[config.mk]
export PLATFORM = ihp-sg13g2
export DESIGN_NAME = hazard_pattern_decoder
export DESIGN_NICKNAME = d
export VERILOG_FILES = /design/src/rtl/hazard_pattern_decoder.sv
export SDC_FILE = /design/constraint.sdc
export NUM_CORES = 1
export LEC_CHECK = 0
export BUFFER_PORTS_ARGS = -buffer_cell sg13g2_buf_2
export CELL_PAD_IN_SITES_DETAIL_PLACEMENT = 1
export CELL_PAD_IN_SITES_GLOBAL_PLACEMENT = 1
export CORE_MARGIN = 20
export CORE_UTILIZATION = 25
export CTS_CLUSTER_DIAMETER = 50
export CTS_CLUSTER_SIZE = 4
export DETAILED_ROUTE_END_ITERATION = 12
export PLACE_DENSITY_LB_ADDON = 0.1
export SYNTH_ARGS = -nofsm -noshare
export SYNTH_HDL_FRONTEND = slang
export SYNTH_SLANG_ARGS = --single-unit
[constraint.sdc]
create_clock -name clk -period 3.8 [get_ports clk]
set_input_delay 0.76 -clock clk [delete_from_list [all_inputs] [get_ports clk]]
set_output_delay 0.76 -clock clk [all_outputs]
set_load 0.1 [all_outputs]
[src/rtl/hazard_pattern_decoder.sv]
// Observer that reconstructs the hazard switch code from the three-lamp bus.
// Optional build macro HAZARD_DEC_STICKY_ERR_EN makes err sticky until reset.
module hazard_pattern_decoder #(
  parameter int LOCK_COUNT = 3
) (
  input  logic       clk,
  input  logic       reset,
  input  logic       tick,
  input  logic [2:0] lights,
  output logic [1:0] sw_est,
  output logic       locked,
  output logic       err,
  output logic       mode_chg
);

  localparam logic [3:0] LC = 4'(LOCK_COUNT);

  localparam logic [2:0] CLS_CALM  = 3'd0;
  localparam logic [2:0] CLS_A     = 3'd1;
  localparam logic [2:0] CLS_B     = 3'd2;
  localparam logic [2:0] CLS_AMBIG = 3'd3;
  localparam logic [2:0] CLS_BAD   = 3'd4;

`ifdef HAZARD_DEC_STICKY_ERR_EN
  localparam bit STICKY_ERR = 1'b1;
`else
  localparam bit STICKY_ERR = 1'b0;
`endif

  function automatic logic is_legal(input logic [2:0] p);
    return (p == 3'b101) || (p == 3'b010) || (p == 3'b001) || (p == 3'b100);
  endfunction

  // Maps a (previous, current) lamp pair to the switch setting that produces it.
  function automatic logic [2:0] classify(input logic [2:0] p, input logic [2:0] c);
    logic [2:0] r;
    r = CLS_BAD;
    if (is_legal(c)) begin
      case ({p, c})
        6'b010_101, 6'b001_101, 6'b100_101: r = CLS_CALM;
        6'b010_100, 6'b100_001, 6'b001_010: r = CLS_A;
        6'b010_001, 6'b001_100, 6'b100_010: r = CLS_B;
        6'b101_010:                         r = CLS_AMBIG;
        default:                            r = CLS_BAD;
      endcase
    end
    return r;
  endfunction

  logic [2:0] prev, prev_nxt;
  logic       prev_valid, prev_valid_nxt;
  logic [1:0] cand, cand_nxt;
  logic [3:0] cnt, cnt_nxt, cnt_new;
  logic [1:0] sw_est_nxt;
  logic       locked_nxt, err_nxt, mode_chg_nxt;
  logic [2:0] cls;

  always_comb begin
    prev_nxt       = prev;
    prev_valid_nxt = prev_valid;
    cand_nxt       = cand;
    cnt_nxt        = cnt;
    sw_est_nxt     = sw_est;
    locked_nxt     = locked;
    err_nxt        = STICKY_ERR ? err : 1'b0;
    mode_chg_nxt   = 1'b0;
    cnt_new        = 4'd1;
    cls            = classify(prev, lights);

    if (tick) begin
      if (!prev_valid) begin
        // No reference sample yet: only seed prev, never classify.
        if (is_legal(lights)) begin
          prev_nxt       = lights;
          prev_valid_nxt = 1'b1;
        end else begin
          err_nxt = 1'b1;
        end
      end else if (cls == CLS_BAD) begin
        err_nxt    = 1'b1;
        cnt_nxt    = 4'd0;
        cand_nxt   = 2'b00;
        locked_nxt = 1'b0;
        if (is_legal(lights)) begin
          prev_nxt       = lights;
          prev_valid_nxt = 1'b1;
        end else begin
          prev_valid_nxt = 1'b0;
        end
      end else if (cls == CLS_AMBIG) begin
        prev_nxt = lights;
      end else begin
        prev_nxt = lights;
        if (cls[1:0] == cand)
          cnt_new = (cnt >= LC) ? LC : cnt + 4'd1;
        cand_nxt = cls[1:0];
        cnt_nxt  = cnt_new;
        if (cnt_new == LC) begin
          locked_nxt   = 1'b1;
          sw_est_nxt   = cls[1:0];
          mode_chg_nxt = locked && (sw_est != cls[1:0]);
        end
      end
    end
  end

  always_ff @(posedge clk or negedge reset) begin
    if (!reset) begin
      prev       <= 3'b000;
      prev_valid <= 1'b0;
      cand       <= 2'b00;
      cnt        <= 4'd0;
      sw_est     <= 2'b00;
      locked     <= 1'b0;
      err        <= 1'b0;
      mode_chg   <= 1'b0;
    end else begin
      prev       <= prev_nxt;
      prev_valid <= prev_valid_nxt;
      cand       <= cand_nxt;
      cnt        <= cnt_nxt;
      sw_est     <= sw_est_nxt;
      locked     <= locked_nxt;
      err        <= err_nxt;
      mode_chg   <= mode_chg_nxt;
    end
  end

endmodule

==> metrics.csv, run 1 <==
metric,value,unit
path_buf_inv,2,
wl_per_cell,24.2,µm
dp.cells,109,
grt_usage,2.78,%
slowest_stage,and4_1,
grt_pass1_vias,788,
fmax,0.519,GHz
grt_max_degree,9,
antenna-diode-count,0,
hold_path_class,flop to flop,
syn_avg_cell_area,16.3,µm²
grt_overflow,0,
syn_inst,97,
finalSetupTns,0,ns
drt_iter0_markers,16,
ys_seq_area_share,40.3,%
wirelength,2730,µm
synth_area,1580,µm²
max-cap-violations,0,
cp.required,3.87,ns
setup_viol,0,
fin_util,27.5,%
rows,20,
outcome,"complete, no violations",
end_kind,flop,
fin_crit,1.93,ns
finalPower,0.384,mW
antenna_found_initial,0,
setup_ws,1.87,ns
viasPerCell,6.38,
nWellTaps,0,
floorplan.die.height,120,µm
r2r_end,sw_est[0],
postRouteAntennaNets,0,
startpoint_type,primary input,
cpPeakStageDelay,0.23,ns
hold_violations,0,
cts_tree,done,
start_util,26.4,%
tightest_slew,0.283,ns
cp_cell_sequence,buf_2 > buf_1 > nand2b_1 > nor4_1 > a21oi_2 > xor2_1 > and4_1 > mux2_1,
hold_depth,2,
syn2layout_area_growth,4.24,%
vias,721,
post-place-ws,1.68,ns
drcViolationCount,0,
crit_cells,8,
rsz0062_at_grt,no,
cts_sinks,13,
worstReg2RegStart,prev[1],
drive_gt1_share,18.6,%
power_density,233,nW/µm²
fin_nets,120,
fin_area,1650,µm²
skew,0.00350,ns
worstRegToRegCells,6,
syn-num-nets,103,
placed_area,1600,µm²
fanout_violations,0,
max-vdd-ir-drop,0.000970,V
clockRootBuffer,buf_4,
die_w,120,µm
clk_pin_slew,0.05,ns
die_area,14300,µm²
crit_family,simple AND/OR/NAND/NOR gates,
instances_no_fill,113,
portBuffers,10,
post-route-period-util,50.7,%
cts_resized,0,
cts_max_level,1,
hpwl,2210,µm
path_max_fanout,6,
endpoint,sw_est[0],
post_cts.repair.setup_buffers,0,
cts_buffer_depth,2,
slew_viol_final,0,
synth_warnings,1,
cts_buffers,3,
clock_latency,0.18,ns
synth_seq_cells,13,
p_leak,264,nW
holdWs,0.310,ns
gpl.final_weighted_congestion,0.470,
dr.pass1.iters,4,
coreArea,5990,µm²
cts_hold_buf,0,
crit_start,lights[2],
io_pins,11,
reg2reg_slack,2.34,ns
crit_type,primary input to flop,
grt_pass1_wl,4380,µm
synth_cell_types,26,
worstPathArrival,1.99,ns
max_slew_margin,88.7,%
synth_stat cells:
cell | count | area share [%]
xnor2_1 | 2 | 1.8
nor2_1 | 8 | 3.7
nand2b_2 | 3 | 2.8
nand3_1 | 2 | 1.1
buf_8 | 3 | 4.5
dfrbpq_1 | 13 | 40
nor4_1 | 2 | 1.4
a21oi_2 | 2 | 1.8
nor2b_1 | 3 | 1.7
o21ai_1 | 8 | 4.6
nand3b_1 | 2 | 1.6
a21oi_1 | 9 | 5.2
nand2_1 | 4 | 1.8
nor4_2 | 1 | 1.4
xor2_1 | 5 | 4.6
and4_1 | 2 | 1.8
mux2_1 | 3 | 3.4
nor3_1 | 1 | 0.57
a22oi_1 | 2 | 1.4
nand2b_1 | 6 | 3.4
and2_1 | 4 | 2.3
a21o_1 | 1 | 0.80
buf_16 | 1 | 2.9
nand4_1 | 1 | 0.69
inv_1 | 7 | 2.4
nor3_2 | 2 | 2.1
worst min path at each step:
stage            from  endpoint  slack (ns)
4_1_cts        cnt[1]    cnt[1]        0.31
3_5_place_dp   cnt[1]    cnt[1]        0.30
6_report       cnt[1]    cnt[1]        0.31
3_3_place_gp   cnt[1]    cnt[1]        0.30
5_1_grt        cnt[1]    cnt[1]        0.34
2_1_floorplan  cnt[1]    cnt[1]        0.27
cell type report:
| type | count | area [µm²] |
|---|---|---|
| multi-input cells | 73 | 791 |
| clock inverters | 1 | 5.44 |
| inverters | 7 | 38.1 |
| fillers | 460 | 4340 |
| flip-flops and latches | 13 | 637 |
| repair buffers | 16 | 134 |
| clock buffers | 3 | 43.5 |
layer usage:
layer | wire length [µm] | track usage (%) | up-vias
Metal1 | - | - | 374
Metal2 | 1310 | 6.48 | 342
Metal3 | 1390 | 4.83 | 5
Metal4 | 24 | 0 | 0
Metal5 | 0 | 0 | -
worst reg2reg max path, stage delays in order (launching register included):
cell and delay, ns:
dfrbpq_1 0.29, nand2b_2 0.12, nor4_1 0.25, a21oi_2 0.10, xor2_1 0.19, and4_1 0.23
mux2_1 0.17
kinds of logic (layout without fill, tap and decap cells):
logic type                Yosys count  in the layout  share of synthesized area, %
and+or+nand+nor                    41             41                          26.4
AOI/OAI and AO/OA                  22             22                          13.8
DFF                                13             13                          40.3
buffers and inverters              11             27                          9.75
xor gates and xnor gates            7              7                          6.42
muxes                               3              3                          3.44
sequential cells by signal, summed over array words and instances, names as in the netlist:
| name | count |
|---|---|
| prev | 3 |
| cand | 2 |
| locked | 1 |
| err | 1 |
| prev_valid | 1 |
| mode_chg | 1 |
| sw_est | 2 |
| cnt | 2 |
report_power, final:
group	total, mW	internal [mW]	switching, mW
logic	0.0980	0.0331	0.0649
clock network	0.0597	0.0299	0.0296
registers	0.226	0.215	0.0118
layout by cell type, fill, tap and decap left out, drive strengths merged:
cell / Yosys / routed
nor2b: 3 / 3
o21ai: 8 / 8
a21oi: 11 / 11
a21o: 1 / 1
dfrbpq: 13 / 13
inv: 7 / 8
nand3b: 2 / 2
xnor2: 2 / 2
nand3: 2 / 2
nor2: 8 / 8
nand2: 4 / 4
a22oi: 2 / 2
nor3: 3 / 3
nor4: 3 / 3
buf: 4 / 19
and2: 4 / 4
nand2b: 9 / 9
and4: 2 / 2
xor2: 5 / 5
nand4: 1 / 1
mux2: 3 / 3
Power figures use the tool's default switching activity.
==> run 2, diff against run 1 <==
==> constraint.sdc (replaced) <==
create_clock -name clk -period 2 [get_ports clk]
set_input_delay 0.4 -clock clk [delete_from_list [all_inputs] [get_ports clk]]
set_output_delay 0.4 -clock clk [all_outputs]
set_load 0.1 [all_outputs]
==> run 2 against run 1 <==
Against the previous run: final area is the same; critical path depth is the same; critical endpoint unchanged; sequential share of layout area is the same; non-clock buffer count is the same; clock power grew 89%; die area is the same; sequential cell count is the same; combinational power grew 93%; clock skew grew 0.0013 ns; count of clock-buffer cells in the layout is the same; register-to-register slack lost 1.8 ns.
==> metrics.csv, run 2 (same netlist as run 1, synthesis figures left out) <==
metric,value,unit
cp.required,2.06,ns
drcViolationCount,0,
path_max_fanout,6,
antenna_found_initial,0,
drive_gt1_share,18.6,%
wirelength,2770,µm
post_cts.repair.setup_buffers,0,
cts_buffers,3,
cts_sinks,13,
die_area,14300,µm²
largest_reg_flops,3,
hpwl,2200,µm
drt_iter0_markers,23,
layout_common_cells,"dfrbpq_1, buf_2, a21oi_1",
fin_nets,120,
rows,20,
finalSetupTns,0,ns
clock_latency,0.18,ns
max_slew_margin,89.2,%
cts_tree,done,
p_leak,266,nW
max-vdd-ir-drop,0.00152,V
fmax,0.665,GHz
tightest_slew,0.271,ns
gpl.final_weighted_congestion,0.469,
cts_resized,0,
layout_commonest_cell,dfrbpq_1,
max-cap-violations,0,
slew_viol_final,0,
grt_overflow,0,
nFillCells,449,
clk_pin_slew,0.05,ns
rsz0062_at_grt,no,
cts_buffer_depth,2,
post-route-period-util,75.2,%
power_density,442,nW/µm²
outcome,"complete, no violations",
cts_hold_buf,0,
grt_usage,2.84,%
viasPerCell,6.27,
die_w,120,µm
nWellTaps,0,
hold_violations,0,
worstPathArrival,1.57,ns
portBuffers,10,
crit_type,primary input to flop,
cts_max_level,1,
grt_max_degree,9,
startpoint_type,primary input,
start_util,26.4,%
grt_pass1_wl,4510,µm
setup_viol,0,
vias,708,
antenna-diode-count,0,
coreArea,5990,µm²
skew,0.00479,ns
floorplan.die.height,120,µm
postRouteAntennaNets,0,
fanout_violations,0,
holdWs,0.306,ns
fin_crit,1.50,ns
grt_pass1_vias,762,
syn2layout_area_growth,4.24,%
hold_path_class,flop to flop,
dr.pass1.iters,2,
wl_per_cell,24.5,µm
io_pins,11,
end_kind,flop,
clockRootBuffer,buf_4,
largest-register,prev,
[run 2: cell counts in the layout (fill, tap and decap cells not counted)]
No cell type changed its count.
[run 2: worst paths after layout]
path                           start         to  slack [ns]  depth (start not counted)
min in group asynchronous      reset    cand[1]        0.46                          1
hold / removal                cnt[1]     cnt[1]        0.31                          2
max in group asynchronous      reset        err        1.25                          2
setup reg to reg             prev[0]  sw_est[0]        0.57                          7
hold reg to reg               cnt[1]     cnt[1]        0.31                          2
setup / recovery           lights[0]  sw_est[0]        0.50                          8
[run 2: power breakdown]
group / internal, mW / total (mW) / switching [mW]
combinational: 0.0629 / 0.189 / 0.126
sequential: 0.408 / 0.428 / 0.0200
clock: 0.0569 / 0.113 / 0.0555
[run 2: metrics by stage]
stage	instance area (µm²)	setup WS [ns]	cells	total power, mW	util, %
6_report	1650	0.496	113	0.730	27.5
5_1_grt	1650	0.389	113	0.765	27.5
4_1_cts	1650	0.492	113	0.738	27.5
3_5_place_dp	1600	0.314	109	0.623	26.7
3_3_place_gp	1600	0.363	109	0.625	26.7
2_1_floorplan	1580	0.590	97	0.590	-
[run 2: metal layers]
| layer | wire [µm] | track usage [%] |
|---|---|---|
| Metal2 | 1340 | 6.48 |
| Metal3 | 1380 | 5.06 |
| Metal4 | 46 | 0 |
| Metal5 | 0 | 0 |
[run 2: cell type report]
type,instances,area (µm²),share of cell area [%]
clock inverters,1,5.44,0.330
flip-flops and latches,13,637,38.6
repair buffers,16,134,8.14
clock buffers,3,43.5,2.64
inverters,7,38.1,2.31
multi-input cells,73,791,48.0
[run 2: worst max-delay path, stage by stage]
cell and delay [ns]:
buf_2 0.08, buf_1 0.13, nand3b_1 0.13, o21ai_1 0.13, a21oi_2 0.11, xor2_1 0.19, and4_1 0.22, mux2_1 0.17
==> run 3, diff against run 2 <==
==> constraint.sdc (replaced) <==
create_clock -name clk -period 1.4 [get_ports clk]
set_input_delay 0.28 -clock clk [delete_from_list [all_inputs] [get_ports clk]]
set_output_delay 0.28 -clock clk [all_outputs]
set_load 0.1 [all_outputs]
==> run 3 against run 2 <==
Against the previous run: wire length decreased by 0.94%; die area unchanged; largest power group unchanged; clock power increased by 42%; global-route usage about the same; combinational power increased by 48%; sequential cell count unchanged; register-to-register slack got worse by 0.46 ns.
==> metrics.csv, run 3 (same netlist as run 1, synthesis figures left out) <==
metric,value,unit
cts_buffer_depth,2,
largest_reg_flops,3,
rsz0062_at_grt,no,
dp.cells,117,
syn2layout_area_growth,8.03,%
drt_iter0_markers,20,
cts_tree,done,
finalSetupTns,0,ns
slew_viol_final,0,
hpwl,2220,µm
cts_sinks,13,
power_density,618,nW/µm²
setup_ws,0.114,ns
wl_metal2,1400,µm
outcome,"complete, no violations",
largest-register,prev,
startpoint_type,flop,
max-cap-violations,0,
fmax,0.777,GHz
grt_usage,2.88,%
end_kind,flop,
antenna_found_initial,0,
p_leak,259,nW
skew,0.00132,ns
max-vdd-ir-drop,0.00210,V
fanout_violations,0,
io_pins,11,
grt_max_degree,9,
vias,752,
grt_pass1_wl,4640,µm
clockRootBuffer,buf_4,
portBuffers,10,
fin_crit,1.29,ns
metal3RoutedLength,1290,µm
grt_pass1_vias,809,
clk_pin_slew,0.05,ns
cts_buffers,3,
drcViolationCount,0,
floorplan.die.height,120,µm
post_cts.repair.setup_buffers,0,
grt_overflow,0,
clock_latency,0.17,ns
gpl.final_weighted_congestion,0.469,
cts_max_level,1,
start_util,26.4,%
dr.pass1.iters,4,
cts_hold_buf,0,
worstPathArrival,1.35,ns
wirelength,2740,µm
coreArea,5990,µm²
viasPerCell,6.21,
layout_common_cells,"buf_1, dfrbpq_1, buf_2, a21oi_1",
post-route-period-util,91.9,%
path_max_fanout,8,
metal4RoutedLength,49,µm
hold_violations,0,
layout_commonest_cell,buf_1,
fin_nets,128,
cp.required,1.46,ns
drive_gt1_share,18.2,%
nWellTaps,0,
nFillCells,465,
max_slew_margin,90.7,%
crit_type,flop to flop,
antenna-diode-count,0,
hold_path_class,flop to flop,
tightest_slew,0.233,ns
die_area,14300,µm²
setup_viol,0,
postRouteAntennaNets,0,
wl_per_cell,22.6,µm
instances_no_fill,121,
die_w,120,µm
rows,20,
reg2reg_slack,0.11,ns
post-place-ws,0.0412,ns
==> run 3: area by class of cell <==
type                            count  area [µm²]  share of cell area [%]
Multi-Input combinational cell     73         791                    46.3
Inverter                            7        38.1                    2.23
Sequential cell                    13         639                    37.4
Clock buffer                        3        43.5                    2.55
Timing Repair Buffer               24         192                    11.3
Clock inverter                      1        5.44                   0.318
==> run 3: worst paths after layout <==
check	startpoint	endpoint	cells past startpoint
worst max-delay path	prev[1]	sw_est[0]	6
max in group asynchronous	reset	prev_valid	2
worst min-delay path	cnt[0]	cnt[0]	2
worst max register to register	prev[1]	sw_est[0]	6
worst min register to register	cnt[0]	cnt[0]	2
min in group asynchronous	reset	cand[0]	1
==> run 3: per-stage QoR <==
step / util [%] / power, mW / hold slack [ns] / cell area [µm²]
6_report: 28.5 / 1.06 / 0.306 / 1710
5_1_grt: 28.5 / 1.11 / 0.320 / 1710
4_1_cts: 28.5 / 1.07 / 0.313 / 1710
3_5_place_dp: 27.7 / 0.903 / 0.298 / 1660
3_3_place_gp: 27.7 / 0.904 / 0.293 / 1660
2_1_floorplan: - / 0.842 / 0.272 / 1580
==> run 3: worst max-delay path: stages, from the launching register on <==
cell,delay (ns)
dfrbpq_1,0.28
nand2b_2,0.11
nor4_1,0.23
a21oi_2,0.08
xor2_1,0.11
and4_1,0.19
mux2_1,0.17
==> run 3: per-layer routing <==
| layer | vias up | global-route usage, % | share of wire (%) |
|---|---|---|---|
| Metal1 | 392 | - | - |
| Metal2 | 351 | 7.32 | 51 |
| Metal3 | 9 | 4.55 | 47 |
| Metal4 | 0 | 0 | 1.8 |
| Metal5 | - | 0 | 0 |
==> run 3: power breakdown <==
group          switching (mW)  internal [mW]
Combinational           0.180         0.0983
Sequential             0.0325          0.584
Clock                  0.0791         0.0812
==> run 3: repair_timing <==
| action | in CTS | in global routing |
|---|---|---|
| endpoints found under the hold margin | 0 | 0 |
| setup endpoints to repair | 0 | 2 |
| gates resized for setup | 0 | 1 |
